**src/rtl/mem_access_arbiter_pkg.sv**
```systemverilog
// Shared definitions for the main-memory access arbiter: FSM encoding,
// requester indices and the default ACK timeout.
package mem_access_arbiter_pkg;

    typedef enum logic [1:0] {
        IDLE   = 2'd0,
        ACCESS = 2'd1,
        DONE   = 2'd2,
        ERR    = 2'd3
    } arbState_t;

    localparam logic REQ_FETCH = 1'b0;
    localparam logic REQ_DATA  = 1'b1;

    localparam int DEFAULT_TIMEOUT_CYCLES = 16;

    function automatic logic [1:0] oneHot(input logic idx);
        return idx ? 2'b10 : 2'b01;
    endfunction

endpackage

```
**src/rtl/mem_access_arbiter_rr_arbiter_2.sv**
```systemverilog
// Two-way round-robin arbiter: combinational winner selection plus the
// last-owner pointer, which is updated only when ptrEn is asserted.
module rr_arbiter_2
    import mem_access_arbiter_pkg::*;
(
    input  logic       clk,
    input  logic       rst,
    input  logic [1:0] req,
    input  logic       ptrEn,
    input  logic       ptrOwner,
    output logic       winner,
    output logic       anyReq
);

    logic lastOwner;

    // Starting with the data path as "last owner" makes fetch win the first tie.
    always_ff @(posedge clk or posedge rst) begin
        if (rst) begin
            lastOwner <= REQ_DATA;
        end else if (ptrEn) begin
            lastOwner <= ptrOwner;
        end
    end

    always_comb begin
        anyReq = |req;
        winner = REQ_FETCH;
        case (req)
            2'b01:   winner = REQ_FETCH;
            2'b10:   winner = REQ_DATA;
            2'b11:   winner = ~lastOwner;
            default: winner = REQ_FETCH;
        endcase
    end

endmodule

```
**src/rtl/mem_access_arbiter.sv**
```systemverilog
// Shares MAIN_MEMORY between instruction fetch and load/store: round-robin
// grant, registered memory strobes, ACK timeout and latched read data.
module mem_access_arbiter
    import mem_access_arbiter_pkg::*;
#(
    parameter int DATAWIDTH_BUS  = 32,
    parameter int TIMEOUT_CYCLES = DEFAULT_TIMEOUT_CYCLES,
    parameter int TIMEOUT_WIDTH  = 5
) (
    input  logic                     MEM_ACCESS_ARBITER_CLOCK_50,
    input  logic                     MEM_ACCESS_ARBITER_RESET_InHigh,
    input  logic [1:0]               req_InBUS,
    input  logic [1:0]               we_InBUS,
    input  logic [DATAWIDTH_BUS-1:0] addr0_InBUS,
    input  logic [DATAWIDTH_BUS-1:0] addr1_InBUS,
    input  logic [DATAWIDTH_BUS-1:0] wdata0_InBUS,
    input  logic [DATAWIDTH_BUS-1:0] wdata1_InBUS,
    output logic [1:0]               grant_OutBUS,
    output logic [1:0]               done_OutBUS,
    output logic [1:0]               err_OutBUS,
    output logic [DATAWIDTH_BUS-1:0] rdata_OutBUS,
    output logic                     busc_sel_Out,
    output logic                     MEM_RD_Out,
    output logic                     MEM_WR_Out,
    output logic [DATAWIDTH_BUS-1:0] MEM_ADDR_OutBUS,
    output logic [DATAWIDTH_BUS-1:0] MEM_WDATA_OutBUS,
    input  logic [DATAWIDTH_BUS-1:0] MEM_RDATA_InBUS,
    input  logic                     MEM_ACK_In
);

    localparam logic [TIMEOUT_WIDTH-1:0] LAST_COUNT = TIMEOUT_WIDTH'(TIMEOUT_CYCLES - 1);

    logic clk;
    logic rst;
    assign clk = MEM_ACCESS_ARBITER_CLOCK_50;
    assign rst = MEM_ACCESS_ARBITER_RESET_InHigh;

    arbState_t state;
    arbState_t stateNext;

    logic [TIMEOUT_WIDTH-1:0] count;
    logic                     owner;
    logic                     winner;
    logic                     anyReq;
    logic                     timeoutHit;
    logic                     ptrEn;

    logic [1:0]               grantQ;
    logic [1:0]               doneQ;
    logic [1:0]               errQ;
    logic [DATAWIDTH_BUS-1:0] rdataQ;
    logic                     buscSelQ;
    logic                     memRdQ;
    logic                     memWrQ;
    logic [DATAWIDTH_BUS-1:0] memAddrQ;
    logic [DATAWIDTH_BUS-1:0] memWdataQ;

    assign timeoutHit = (count == LAST_COUNT);
    assign ptrEn      = (state == DONE) || (state == ERR);

    rr_arbiter_2 uArb (
        .clk      (clk),
        .rst      (rst),
        .req      (req_InBUS),
        .ptrEn    (ptrEn),
        .ptrOwner (owner),
        .winner   (winner),
        .anyReq   (anyReq)
    );

    always_ff @(posedge clk or posedge rst) begin
        if (rst) begin
            state <= IDLE;
        end else begin
            state <= stateNext;
        end
    end

    // An ACK arriving on the final timeout cycle takes priority over the abort.
    always_comb begin
        stateNext = state;
        case (state)
            IDLE:    if (anyReq) stateNext = ACCESS;
            ACCESS: begin
                if (MEM_ACK_In) begin
                    stateNext = DONE;
                end else if (timeoutHit) begin
                    stateNext = ERR;
                end
            end
            DONE:    stateNext = IDLE;
            ERR:     stateNext = IDLE;
            default: stateNext = IDLE;
        endcase
    end

    always_ff @(posedge clk or posedge rst) begin
        if (rst) begin
            count     <= '0;
            owner     <= REQ_FETCH;
            grantQ    <= '0;
            doneQ     <= '0;
            errQ      <= '0;
            rdataQ    <= '0;
            buscSelQ  <= 1'b0;
            memRdQ    <= 1'b0;
            memWrQ    <= 1'b0;
            memAddrQ  <= '0;
            memWdataQ <= '0;
        end else begin
            case (state)
                IDLE: begin
                    if (anyReq) begin
                        owner     <= winner;
                        grantQ    <= oneHot(winner);
                        memAddrQ  <= winner ? addr1_InBUS : addr0_InBUS;
                        memWdataQ <= winner ? wdata1_InBUS : wdata0_InBUS;
                        memRdQ    <= ~we_InBUS[winner];
                        memWrQ    <= we_InBUS[winner];
                        count     <= '0;
                    end
                end
                ACCESS: begin
                    if (MEM_ACK_In) begin
                        memRdQ <= 1'b0;
                        memWrQ <= 1'b0;
                        doneQ  <= oneHot(owner);
                        if (memRdQ) begin
                            rdataQ   <= MEM_RDATA_InBUS;
                            buscSelQ <= 1'b1;
                        end
                    end else if (timeoutHit) begin
                        memRdQ <= 1'b0;
                        memWrQ <= 1'b0;
                        errQ   <= oneHot(owner);
                    end else begin
                        count <= count + 1'b1;
                    end
                end
                DONE, ERR: begin
                    doneQ    <= '0;
                    errQ     <= '0;
                    buscSelQ <= 1'b0;
                    grantQ   <= '0;
                end
                default: begin
                    grantQ <= '0;
                end
            endcase
        end
    end

    assign grant_OutBUS     = grantQ;
    assign done_OutBUS      = doneQ;
    assign err_OutBUS       = errQ;
    assign rdata_OutBUS     = rdataQ;
    assign busc_sel_Out     = buscSelQ;
    assign MEM_RD_Out       = memRdQ;
    assign MEM_WR_Out       = memWrQ;
    assign MEM_ADDR_OutBUS  = memAddrQ;
    assign MEM_WDATA_OutBUS = memWdataQ;

endmodule

```
**config.mk**
```make
export PLATFORM = ihp-sg13g2
export DESIGN_NAME = mem_access_arbiter
export DESIGN_NICKNAME = d
export VERILOG_FILES = /design/src/rtl/mem_access_arbiter_pkg.sv /design/src/rtl/mem_access_arbiter_rr_arbiter_2.sv /design/src/rtl/mem_access_arbiter.sv
export SDC_FILE = /design/constraint.sdc
export NUM_CORES = 1
export LEC_CHECK = 0
export BUFFER_PORTS_ARGS = -buffer_cell sg13g2_buf_2
export CORE_MARGIN = 20
export CORE_UTILIZATION = 43
export DETAILED_ROUTE_END_ITERATION = 16
export PLACE_DENSITY = 0.79
export SLEW_MARGIN = 30
export SYNTH_ARGS = -nofsm -noshare
export SYNTH_HDL_FRONTEND = slang
export SYNTH_SLANG_ARGS = --single-unit
```
**constraint.sdc**
```tcl
create_clock -name MEM_ACCESS_ARBITER_CLOCK_50 -period 2.6 [get_ports MEM_ACCESS_ARBITER_CLOCK_50]
set_input_delay 0.52 -clock MEM_ACCESS_ARBITER_CLOCK_50 [delete_from_list [all_inputs] [get_ports MEM_ACCESS_ARBITER_CLOCK_50]]
set_output_delay 0.52 -clock MEM_ACCESS_ARBITER_CLOCK_50 [all_outputs]
set_load 0.02 [all_outputs]
```
* After elaboration in Yosys (flattened, before gate mapping) *
Index checks and enable logic that the tools add are counted.

operators by class
  add/subtract/negate cells = 1
  magnitude comparators = 1
  equal/unequal tests = 13
  mux-type cells = 31
  bitwise operators = 2
  reductions and logical operators = 16

operators by type and width
  kind                                                                    count
  32-bit two-way mux                                                      2
  2-bit two-way mux                                                       9
  5-bit two-way mux                                                       3
  2-bit inequality test (second input constant)                           6
  2-bit case mux with 2 select lines                                      3
  3-bit AND reduction                                                     4
  5-bit case mux with 2 select lines                                      1
  2-bit equality test (second input constant)                             4
  1-bit two-way mux                                                       8
  1-bit case mux with 2 select lines                                      4
  2-bit AND reduction                                                     4
  2-bit case mux with 3 select lines                                      1
  2-bit nonzero test                                                      3
  5-bit by 1-bit adder with 5-bit output (second input constant)          1
  5-bit by 4-bit equality test with 1-bit output (second input constant)  1
  4-bit AND reduction                                                     1
  2-bit OR reduction                                                      2
  3-bit inequality test (second input constant)                           1
  2-bit by 1-bit equality test with 1-bit output (second input constant)  1
  2-bit logical NOT                                                       1
  1-bit by 2-bit < comparator with 1-bit output (second input constant)   1
  1-bit NOT                                                               2
  1-bit logical OR                                                        1

word-level totals
  register bits after elaboration = 114
  bits of input ports = 167
  word-level logic and storage cells = 77

* Depth between registers and ports, before layout *
Gate-level depths: netlist of run 1.

  depth in word-level cells = 7
  depth in mapped cells = 8
  mapped depth without buffers = 4

* Modules after synthesis *
A second synthesis of run 1 with hierarchy kept.

unflattened totals
  cell total of the unflattened synthesis = 514
  area total of the unflattened synthesis = 9605.4 um2

by module, submodules not included
  module              instances  cells each  area each (um2)  sequential area each (um2)
  mem_access_arbiter  1          507         9507.5           5535.7
  rr_arbiter_2        1          7           98.0             49.0

* Least setup slack after synthesis of run 1 *
OpenSTA, ideal clock, no wires.

  kind = input port to flip-flop
  start = in MEM_ACK_In
  end = reg rdataQ[0], in the netlist rdata_OutBUS[0]
  setup time = 0.122 ns
  arrival = 1.113 ns
  required time = 2.478 ns
  setup slack = 1.365 ns
  cell stages on the path = 4
  buffers on the path = 1
  cell sequence = nand2_2 > nor3_2 > buf_8 > mux2_1

between the ends
  longest elaborated chain between the ends = 1

RTL lines
  item                           RTL line                   source
  start, declared                mem_access_arbiter.sv:28   input logic MEM_ACK_In
  3-bit AND reduction (no line)  n/a
  end signal, assigned           mem_access_arbiter.sv:129  rdataQ <= MEM_RDATA_InBUS;
  end, declared                  mem_access_arbiter.sv:51   logic [DATAWIDTH_BUS-1:0] rdataQ;

Every way passes these cells.
A chain may end at the register's enable or synchronous reset.

* Worst setup path after layout of run 1 *
  start = reg state[1]
  end = reg memAddrQ[23], in the netlist MEM_ADDR_OutBUS[23]

between the ends
  longest elaborated chain between the ends = 2

RTL lines
  item                           RTL line                   source
  start, declared                mem_access_arbiter.sv:38   arbState_t state;
  start signal, assigned         mem_access_arbiter.sv:75   state <= stateNext;
  2-bit logical NOT              mem_access_arbiter.sv:111  case (state)
  2-bit AND reduction (no line)  n/a
  end signal, assigned           mem_access_arbiter.sv:116  memAddrQ <= winner ? addr1_InBUS : addr0_InBUS;
  end, declared                  mem_access_arbiter.sv:55   logic [DATAWIDTH_BUS-1:0] memAddrQ;

Every way passes these cells.

==> results of run 1 <==
## cell usage after synthesis (all sizes together)
cell	count
and2	3
nor3	4
a21oi	11
nor2	9
a221oi	2
nand3	2
nand2	132
or3	1
o21ai	11
mux2	38
nand3b	1
buf	28
a22oi	63
nor2b	4
nor4	3
dfrbpq	114
inv	12
a21o	2
nand2b	4
## power by group through the flow
stage / clock [mW] / sequential, mW / combinational [mW]
after floorplan: 0 / 4.15 / 0.763
after global placement: 0 / 3.75 / 1.99
after detailed placement: 0 / 3.78 / 2.03
after CTS: 2.57 / 3.77 / 2.05
after global routing: 2.67 / 3.83 / 2.19
final: 2.55 / 3.77 / 2.04
## flip-flops by register name, summed over array words and instances (netlist names)
| name | flops |
|---|---|
| MEM_ADDR_OutBUS | 32 |
| MEM_WDATA_OutBUS | 32 |
| rdata_OutBUS | 32 |
| count | 5 |
| done_OutBUS | 2 |
| err_OutBUS | 2 |
| grant_OutBUS | 2 |
| state | 2 |
| MEM_RD_Out | 1 |
| MEM_WR_Out | 1 |
| busc_sel_Out | 1 |
| owner | 1 |
| uArb.lastOwner | 1 |
## area by class of cell
| type | count | area [um2] |
|---|---|---|
| flip-flops and latches | 114 | 5585 |
| fillers | 949 | 7082 |
| inverters | 12 | 67.13 |
| multi-input cells | 290 | 2901 |
| clock inverters | 14 | 76.20 |
| repair buffers | 335 | 2925 |
| clock buffers | 49 | 1504 |
## kinds of logic after synthesis
| kind of cell | synth area share |
|---|---|
| AOI/OAI and AO/OA | 0.1043 |
| buffers and inverters | 0.05650 |
| DFF | 0.6211 |
| muxes | 0.07668 |
| and+or+nand+nor | 0.1415 |
## per-stage QoR
step	std cells	hold slack, ns	setup WS [ns]	util
2_1_floorplan	444	0.2434	0.8731	-
3_3_place_gp	751	0.2535	0.8962	0.5699
3_5_place_dp	751	0.2650	0.8057	0.5699
4_1_cts	814	0.2720	1.055	0.6484
5_1_grt	814	0.2985	0.9242	0.6484
6_report	814	0.2770	1.104	0.6484
## layout by cell type, fill, tap and decap left out, drive strengths merged
cell | Yosys | layout
or3 | 1 | 1
nand3b | 1 | 1
nor2b | 4 | 4
nand3 | 2 | 2
a21o | 2 | 2
and2 | 3 | 3
inv | 12 | 26
mux2 | 38 | 38
o21ai | 11 | 11
nor4 | 3 | 3
nor3 | 4 | 4
a22oi | 63 | 63
buf | 28 | 384
a21oi | 11 | 11
nand2 | 132 | 132
dfrbpq | 114 | 114
nand2b | 4 | 4
a221oi | 2 | 2
nor2 | 9 | 9
## per-layer routing
layer   GRT usage  vias to the layer above  share of wire
Metal2     0.2284                     2221           0.48
Metal1          -                     2368              -
Metal5          0                        -              0
Metal4          0                        0          0.019
Metal3     0.1707                       97           0.50
## critical path: stages, from the launching register on
cell and delay (ns):
dfrbpq_1 0.17, buf_1 0.15, nor4_1 0.35, buf_1 0.26
buf_1 0.23, nand2_1 0.13, nand2_1 0.07
## worst max-delay path by stage
stage	startpoint	end	slack, ns	cells after the start
final	state[1]$_DFFE_PP0P_	MEM_ADDR_OutBUS[23]$_DFFE_PP0P_	1.10	6
after global routing	state[1]$_DFFE_PP0P_	MEM_ADDR_OutBUS[23]$_DFFE_PP0P_	0.92	6
after CTS	state[1]$_DFFE_PP0P_	MEM_ADDR_OutBUS[23]$_DFFE_PP0P_	1.06	6
after detailed placement	req_InBUS[0]	MEM_ADDR_OutBUS[23]$_DFFE_PP0P_	0.81	7
after global placement	req_InBUS[0]	MEM_WDATA_OutBUS[28]$_DFFE_PP0P_	0.90	7
after floorplan	MEM_ACCESS_ARBITER_RESET_InHigh	MEM_ADDR_OutBUS[0]$_DFFE_PP0P_	0.87	1
==> flow_summary.ini, run 1 <==
[floorplan]
die-area_um2 = 34090
tap_cells = 0
ios = 272
rows = 37
coreArea_um2 = 20140
initial_core_util = 0.4466
die_w_um = 184.6
die_h_um = 184.6

[synth]
synthDominantCellAreaShare = 0.6211
avgSynthCellArea_um2 = 20.26
synth_cell_type_count = 28
synth_area_leaders = dfrbpq_1 (62%), nand2_1 (11%), mux2_1 (7.7%)
yosysWarnings = 1
synth_area_um2 = 8994
ys_seq_area_frac = 0.6211
synth.net_count = 611
yosysTopAreaCell = dfrbpq_1
netlist_instances = 444
synth_seq_cells = 114

[route]
viasPerCell = 5.757
wl_metal2_um = 12200
wl_per_cell_um = 31.17
drtIter0Drc = 230
vias = 4686
route.metal3.wl_um = 12690
ant_nets = 0
drc = 0
wl_um = 25370
first_pass_iters = 4
route.metal4.wl_um = 481

[power_and_ir_drop]
comb_power_share = 0.244
power_density_nw_per_um2 = 640.4
power_switching_mw = 2.175
internal_power_mw = 6.187
swShare = 0.2601
seqPwrFrac = 0.451
design_power_total_mw = 8.363
leakage_nw = 559.8
clkPwrFrac = 0.305
ir_drop_v = 0.005883

[critical_path]
crit_arrival_ns = 1.73
timing.rr.end = MEM_ADDR_OutBUS[23]$_DFFE_PP0P_
r2r_start = state[1]$_DFFE_PP0P_
start_kind = flop
worstPathMaxFanout = 8
crit_type = reg2reg
crit_required_ns = 2.83
r2r_cells = 6
crit_path_end_kind = flop
r2r_setup_slack_ns = 1.10

[min_path]
whs_path_depth = 2
hold_class = reg2reg
holdCritStartpoint = count[4]$_DFFE_PP0P_
hold_end = count[4]$_DFFE_PP0P_

[global_route]
antenna_found_initial = 0
overflow = 0
first_global_vias = 5051
grt_use_total = 0.09827
grt_pass1_wl_um = 37210
grt_start_max_net_pins = 17

[run]
cap_violations = 0

[timing]
clock_skew_ns = 0.008010
drv_fanout = 1
tns_ns = 0
rsz0062_at_grt = no
drv_slew = 0
worst_pin_slew_ns = 0.3874
setup_viol = 0
min_period_ns = 1.496
timing.slew.headroom = 0.8455
hold_viol = 0
final_min_period_over_clock_period = 0.5753
fmax_mhz = 668.6

[place]
port_buffers = 271
hpwlAfterDp_um = 20180
dpl-instance-area_um2 = 11480
place.gp.congestion = 0.6257

[clock_tree]
ctsHtreeMaxLevel = 5
cts_buffers = 49
cts.sinks = 114
post-cts-setup-buffer-count = 0
cts_resized = 0
cts_tree = built
hold_buffers = 0
insertion_delay_ns = 0.36
root_buffer = buf_8
clockBufferDepth = 3
cts.clk_slew.worst_paths_ns = 0.03

[cells_and_area]
n_antenna_cell = 0
postLayoutCellArea_um2 = 13060
drive_gt1_frac = 0.4042
area_growth_syn_to_layout_pct = 45.19
layout.nets = 969

[status]
violations = max-fanout violations
run_status = complete, but fails checks
(Power assumes the default switching activity.)
==> run 2: changes to the inputs <==
==> constraint.sdc (replaced) <==
create_clock -name MEM_ACCESS_ARBITER_CLOCK_50 -period 1.2 [get_ports MEM_ACCESS_ARBITER_CLOCK_50]
set_input_delay 0.24 -clock MEM_ACCESS_ARBITER_CLOCK_50 [delete_from_list [all_inputs] [get_ports MEM_ACCESS_ARBITER_CLOCK_50]]
set_output_delay 0.24 -clock MEM_ACCESS_ARBITER_CLOCK_50 [all_outputs]
set_load 0.02 [all_outputs]
==> run 2 against run 1 <==
Net effect:
- the flow still finishes with violations (max-fanout violations)
- setup slack got worse by 1.0 ns
- count of clock-buffer cells in the layout unchanged
- critical path depth increased by 1
- critical endpoint is now MEM_ADDR_OutBUS[15]$_DFFE_PP0P_
- highest routed layer unchanged
==> flow_summary.ini, run 2 (same netlist as run 1, synthesis figures left out) <==
[status]
run_status = complete, but fails checks
violations = max-fanout violations

[global_route]
grt_use_total = 0.09943
first_global_vias = 4996
grt_start_max_net_pins = 17
grt_pass1_wl_um = 37700
overflow = 0
antenna_found_initial = 0

[critical_path]
crit_arrival_ns = 1.35
cp-endpoint = MEM_ADDR_OutBUS[15]$_DFFE_PP0P_
crit_path_top_delay_cell = dfrbpq_2
worstPathMaxFanout = 8
crit_path_end_kind = flop
cp_slowest_stage_delay_ns = 0.22
crit_start = state[0]$_DFFE_PP0P_
crit_family = buffers and inverters
timing.rr.end = MEM_ADDR_OutBUS[15]$_DFFE_PP0P_
path_buf_inv = 3
crit_type = reg2reg
r2r_cells = 7
r2r_setup_slack_ns = 0.09
start_kind = flop
cpMostUsedCell = buf_1
crit_required_ns = 1.43
crit_chain = buf_1 > nor2_1 > o21ai_1 > buf_8 > buf_1 > a22oi_1 > nand2_1
crit_cells = 7
r2r_start = state[0]$_DFFE_PP0P_

[clock_tree]
cts.clk_slew.worst_paths_ns = 0.02
hold_buffers = 0
cts_resized = 2
root_buffer = buf_8
ctsHtreeMaxLevel = 5
cts_buffers = 49
post-cts-setup-buffer-count = 0
clockBufferDepth = 3
insertion_delay_ns = 0.36
cts_tree = built
cts.sinks = 114

[route]
wl_per_cell_um = 30.93
drc = 0
wl_um = 25510
viasPerCell = 5.652
first_pass_iters = 5
drtIter0Drc = 219
ant_nets = 0
vias = 4663

[power_and_ir_drop]
leakage_nw = 551.6
design_power_total_mw = 18.21
power_density_nw_per_um2 = 1366
ir_drop_v = 0.02828

[timing]
timing.slew.headroom = 0.9039
hold_slack_ns = 0.04087
tns_ns = 0
rsz0062_at_grt = no
clock_skew_ns = 0.003668
fmax_mhz = 899.0
min_period_ns = 1.112
worst_pin_slew_ns = 0.2410
hold_viol = 0
final_min_period_over_clock_period = 0.9269
drv_fanout = 1
setup_viol = 0
drv_slew = 0

[floorplan]
die-area_um2 = 34090
rows = 37
die_h_um = 184.6
ios = 272
initial_core_util = 0.4466
coreArea_um2 = 20140
tap_cells = 0
die_w_um = 184.6

[place]
place.gp.congestion = 0.6203
port_buffers = 271
hpwlAfterDp_um = 20500
dpl-instance-area_um2 = 11720

[cells_and_area]
layout_common_cells = buf_2 (293), nand2_1 (131), dfrbpq_1 (113)
n_antenna_cell = 0
postLayoutCoreUtil = 0.6620
drive_gt1_frac = 0.4388
area_growth_syn_to_layout_pct = 48.23
postLayoutCellArea_um2 = 13330
layout_commonest_cell = buf_2
fillCellCount = 927
layout.nets = 980

[min_path]
hold_class = in2reg

[run]
cap_violations = 0
run 2: cell types whose count changed in the layout (fill, tap and decap cells not counted), sizes merged:
cell  delta
buf     +11
run 2: area by class of cell:
class,count,area (um2),area share
flip-flops and latches,114,5587,0.4190
repair buffers,346,3172,0.2379
multi-input cells,290,2923,0.2192
clock buffers,49,1504,0.1128
clock inverters,14,76.20,0.005716
inverters,12,70.76,0.005308
run 2: per-layer routing:
layer,GRT usage,share of wire,vias up,wire length [um]
Metal1,-,-,2390,-
Metal5,0,0,-,0
Metal4,0.001465,0.023,0,578
Metal3,0.1577,0.47,98,11870
Metal2,0.2492,0.51,2175,13060
run 2: worst reg2reg max path: cells and delay by family (launching register included):
kind                   cells  stage delay, ns
buffers and inverters      3            0.36
AND/OR/NAND/NOR            2            0.15
flip-flops                 1            0.22
AO/OA/AOI/OAI              2            0.27
run 2: metrics by stage:
| stage | worst slack [ns] | cells |
|---|---|---|
| final | 0.08767 | 825 |
| after CTS | 0.003827 | 825 |
| after detailed placement | -0.1442 | 762 |
| after global placement | -0.06741 | 761 |
| after global routing | 0.0007905 | 825 |
| after floorplan | 0.2116 | 444 |
run 2: worst min-delay path by stage:
stage,startpoint,end,slack (ns),cells past startpoint
6_report,addr0_InBUS[17],MEM_ADDR_OutBUS[17]$_DFFE_PP0P_,0.04,3
5_1_grt,wdata0_InBUS[3],MEM_WDATA_OutBUS[3]$_DFFE_PP0P_,0.03,3
4_1_cts,addr0_InBUS[10],MEM_ADDR_OutBUS[10]$_DFFE_PP0P_,0.03,3
3_5_place_dp,count[4]$_DFFE_PP0P_,count[4]$_DFFE_PP0P_,0.26,2
3_3_place_gp,count[4]$_DFFE_PP0P_,count[4]$_DFFE_PP0P_,0.26,2
2_1_floorplan,count[4]$_DFFE_PP0P_,count[4]$_DFFE_PP0P_,0.24,2
run 2: report_power, final:
group / total [mW] / internal [mW] / switching (mW)
Combinational: 4.53 / 2.01 / 2.52
Sequential: 8.18 / 7.53 / 0.651
Clock: 5.49 / 3.97 / 1.52
Total: 18.2 / 13.5 / 4.69
==> run 3: changes to the inputs <==
--- a/config.mk
+++ b/config.mk
@@ -5,11 +5,12 @@
 export SDC_FILE = /design/constraint.sdc
 export NUM_CORES = 1
 export LEC_CHECK = 0
+export ABC_AREA = 1
 export BUFFER_PORTS_ARGS = -buffer_cell sg13g2_buf_2
 export CORE_MARGIN = 20
 export CORE_UTILIZATION = 43
 export DETAILED_ROUTE_END_ITERATION = 16
-export PLACE_DENSITY = 0.79
+export PLACE_DENSITY = 0.78
 export SLEW_MARGIN = 30
 export SYNTH_ARGS = -nofsm -noshare
 export SYNTH_HDL_FRONTEND = slang
==> run 3 against run 2 <==
Net effect:
- the flow still finishes with violations (max-fanout violations)
- synthesized cell count up 16%
- sequential share of layout area fell by 0.81 points
- flip-flop and latch count unchanged
- setup slack worse by 0.017 ns
- die area grew 3.5%
- maximum frequency decreased by 1.5%
- via count increased by 0.97%
- global-route usage down 0.68 points
- synthesized area rose by 4.4%
- routed wire length down 3.5%
- first-iteration DRC count down 24%
==> flow_summary.ini, run 3 <==
[timing]
setup_viol = 0
worst_pin_slew_ns = 0.2196
drv_slew = 0
final_min_period_over_clock_period = 0.9408
rsz0062_at_grt = no
timing.slew.headroom = 0.9124
drv_fanout = 1
hold_viol = 0
clock_skew_ns = 0.003731
fmax_mhz = 885.8
final.setup.worst_slack_ns = 0.07110
min_period_ns = 1.129

[critical_path]
worstPathMaxFanout = 8
crit_required_ns = 1.43
start_kind = flop
crit_arrival_ns = 1.36
crit_path_end_kind = flop
crit_type = reg2reg

[global_route]
antenna_found_initial = 0
grt_pass1_wl_um = 36860
first_global_vias = 5200
grt_start_max_net_pins = 17
grt_use_total = 0.09263
overflow = 0

[cells_and_area]
layout.nets = 1050
postLayoutCoreUtil = 0.6421
seq_area_um2 = 5585
fillCellCount = 1049
layout_commonest_cell = buf_2
n_antenna_cell = 0
area_growth_syn_to_layout_pct = 44.73
multiInputGateArea_um2 = 3095
drive_gt1_frac = 0.4011
layout_common_cells = buf_2 (287), nand2_1 (182), dfrbpq_1 (114)
postLayoutCellArea_um2 = 13590

[clock_tree]
root_buffer = buf_8
insertion_delay_ns = 0.36
cts_tree = built
ctsHtreeMaxLevel = 5
clockBufferDepth = 3
cts.clk_slew.worst_paths_ns = 0.02
cts.sinks = 114
cts_buffers = 49

[synth]
yosysWarnings = 1
avgSynthCellArea_um2 = 18.20
yosysTopAreaCell = dfrbpq_1
synth_cell_type_count = 25
ys_seq_area_frac = 0.5947
netlist_instances = 516
synthDominantCellAreaShare = 0.5947
synth.net_count = 683
synth_seq_cells = 114
synth_area_um2 = 9391
synth_ff_type = dfrbpq_1
synth_area_leaders = dfrbpq_1 (59%), nand2_1 (14%), mux2_1 (6.2%)
ys_top_cells_by_count = nand2_1 (182), dfrbpq_1 (114), nand3_1 (58)
yosysMostFrequentCell = nand2_1

[route]
viasPerCell = 5.260
first_pass_iters = 4
wl_per_cell_um = 27.51
wl_um = 24620
drtIter0Drc = 166
drc = 0
ant_nets = 0
vias = 4708

[floorplan]
die-area_um2 = 35260
coreArea_um2 = 21170
rows = 38
initial_core_util = 0.4437
die_w_um = 187.8
ios = 272
tap_cells = 0
die_h_um = 187.8

[place]
place.gp.congestion = 0.6387
port_buffers = 271
dpl-instance-area_um2 = 12000
pre_cts_ws_ns = -0.04709
hpwlAfterDp_um = 19760

[min_path]
hold_class = in2reg

[status]
violations = max-fanout violations
run_status = complete, but fails checks

[power_and_ir_drop]
power_density_nw_per_um2 = 1408
ir_drop_v = 0.02448
leakage_nw = 590.7

[run]
cap_violations = 0
run 3: cell count changes in the layout (fill, tap and decap cells not counted), sizes merged, moves of 3 or more:
cell,before,now
nand4,0,3
mux2,38,32
nand2,132,187
nor2b,4,1
and2,3,0
a22oi,63,12
nor2,9,13
inv,26,47
a21oi,11,6
nand3,2,58
o21ai,11,25
nor4,3,0
buf,395,392
run 3: worst paths after layout:
path	cells past startpoint	startpoint	to	slack [ns]
worst max-delay path	9	state[1]$_DFFE_PP0P_	rdata_OutBUS[15]$_DFFE_PP0P_	0.07
worst min-delay path	3	addr0_InBUS[19]	MEM_ADDR_OutBUS[19]$_DFFE_PP0P_	0.06
worst max register to register	9	state[1]$_DFFE_PP0P_	rdata_OutBUS[15]$_DFFE_PP0P_	0.07
worst min register to register	2	done_OutBUS[1]$_DFFE_PP0P_	done_OutBUS[1]$_DFFE_PP0P_	0.29
max in group asynchronous	4	MEM_ACCESS_ARBITER_RESET_InHigh	rdata_OutBUS[2]$_DFFE_PP0P_	0.64
min in group asynchronous	3	MEM_ACCESS_ARBITER_RESET_InHigh	MEM_WDATA_OutBUS[30]$_DFFE_PP0P_	0.21
run 3: final cells by class:
type	instances	area share
inverter	33	0.01722
clock inverter	14	0.005607
multi-input combinational	342	0.2277
sequential	114	0.4109
timing repair buffer	343	0.2279
clock buffer	49	0.1107
run 3: critical path, stage by stage (launching register included):
cell and delay (ns):
dfrbpq_1 0.19, buf_8 0.10, inv_16 0.03, nand2_2 0.06
inv_4 0.05, a21oi_2 0.07, nand2_1 0.05, buf_4 0.11
buf_2 0.15, mux2_1 0.19
run 3: what timing repair did:
action | in CTS | in global routing
gates resized for setup | 0 | 2
endpoints found under the setup margin | 0 | 28
hold buffers | 0 | 0
setup buffers | 0 | 1
run 3: layer usage:
layer	wire length [um]	global-route usage	vias to the layer above	share of wire
Metal1	-	-	2519	-
Metal2	12560	0.2142	2151	0.51
Metal3	11880	0.1616	38	0.48
Metal4	181	0	0	0.0074
Metal5	0	0	-	0
run 3: metrics by stage:
| step | power (mW) | setup TNS [ns] | hold WS [ns] | std cells |
|---|---|---|---|---|
| after floorplan | 11.51 | 0 | 0.2758 | 516 |
| after detailed placement | 13.63 | -0.9722 | 0.2801 | 831 |
| after global placement | 13.54 | 0 | 0.2754 | 831 |
| after CTS | 19.22 | 0 | 0.04458 | 894 |
| after global routing | 19.98 | 0 | 0.04195 | 895 |
| final | 19.14 | 0 | 0.06313 | 895 |
run 3: power breakdown:
| part | total [mW] | switching [mW] | internal (mW) |
|---|---|---|---|
| Combinational | 5.37 | 3.04 | 2.33 |
| Sequential | 8.25 | 0.605 | 7.65 |
| Clock | 5.51 | 1.54 | 3.97 |
| Total | 19.1 | 5.18 | 14.0 |
run 3: kinds of logic after synthesis:
kind of cell | count (synthesis) | share of synthesized area
and+or+nand+nor | 267 | 0.2233
DFF | 114 | 0.5947
buffers and inverters | 60 | 0.07574
AOI/OAI and AO/OA | 43 | 0.04439
muxes | 32 | 0.06183
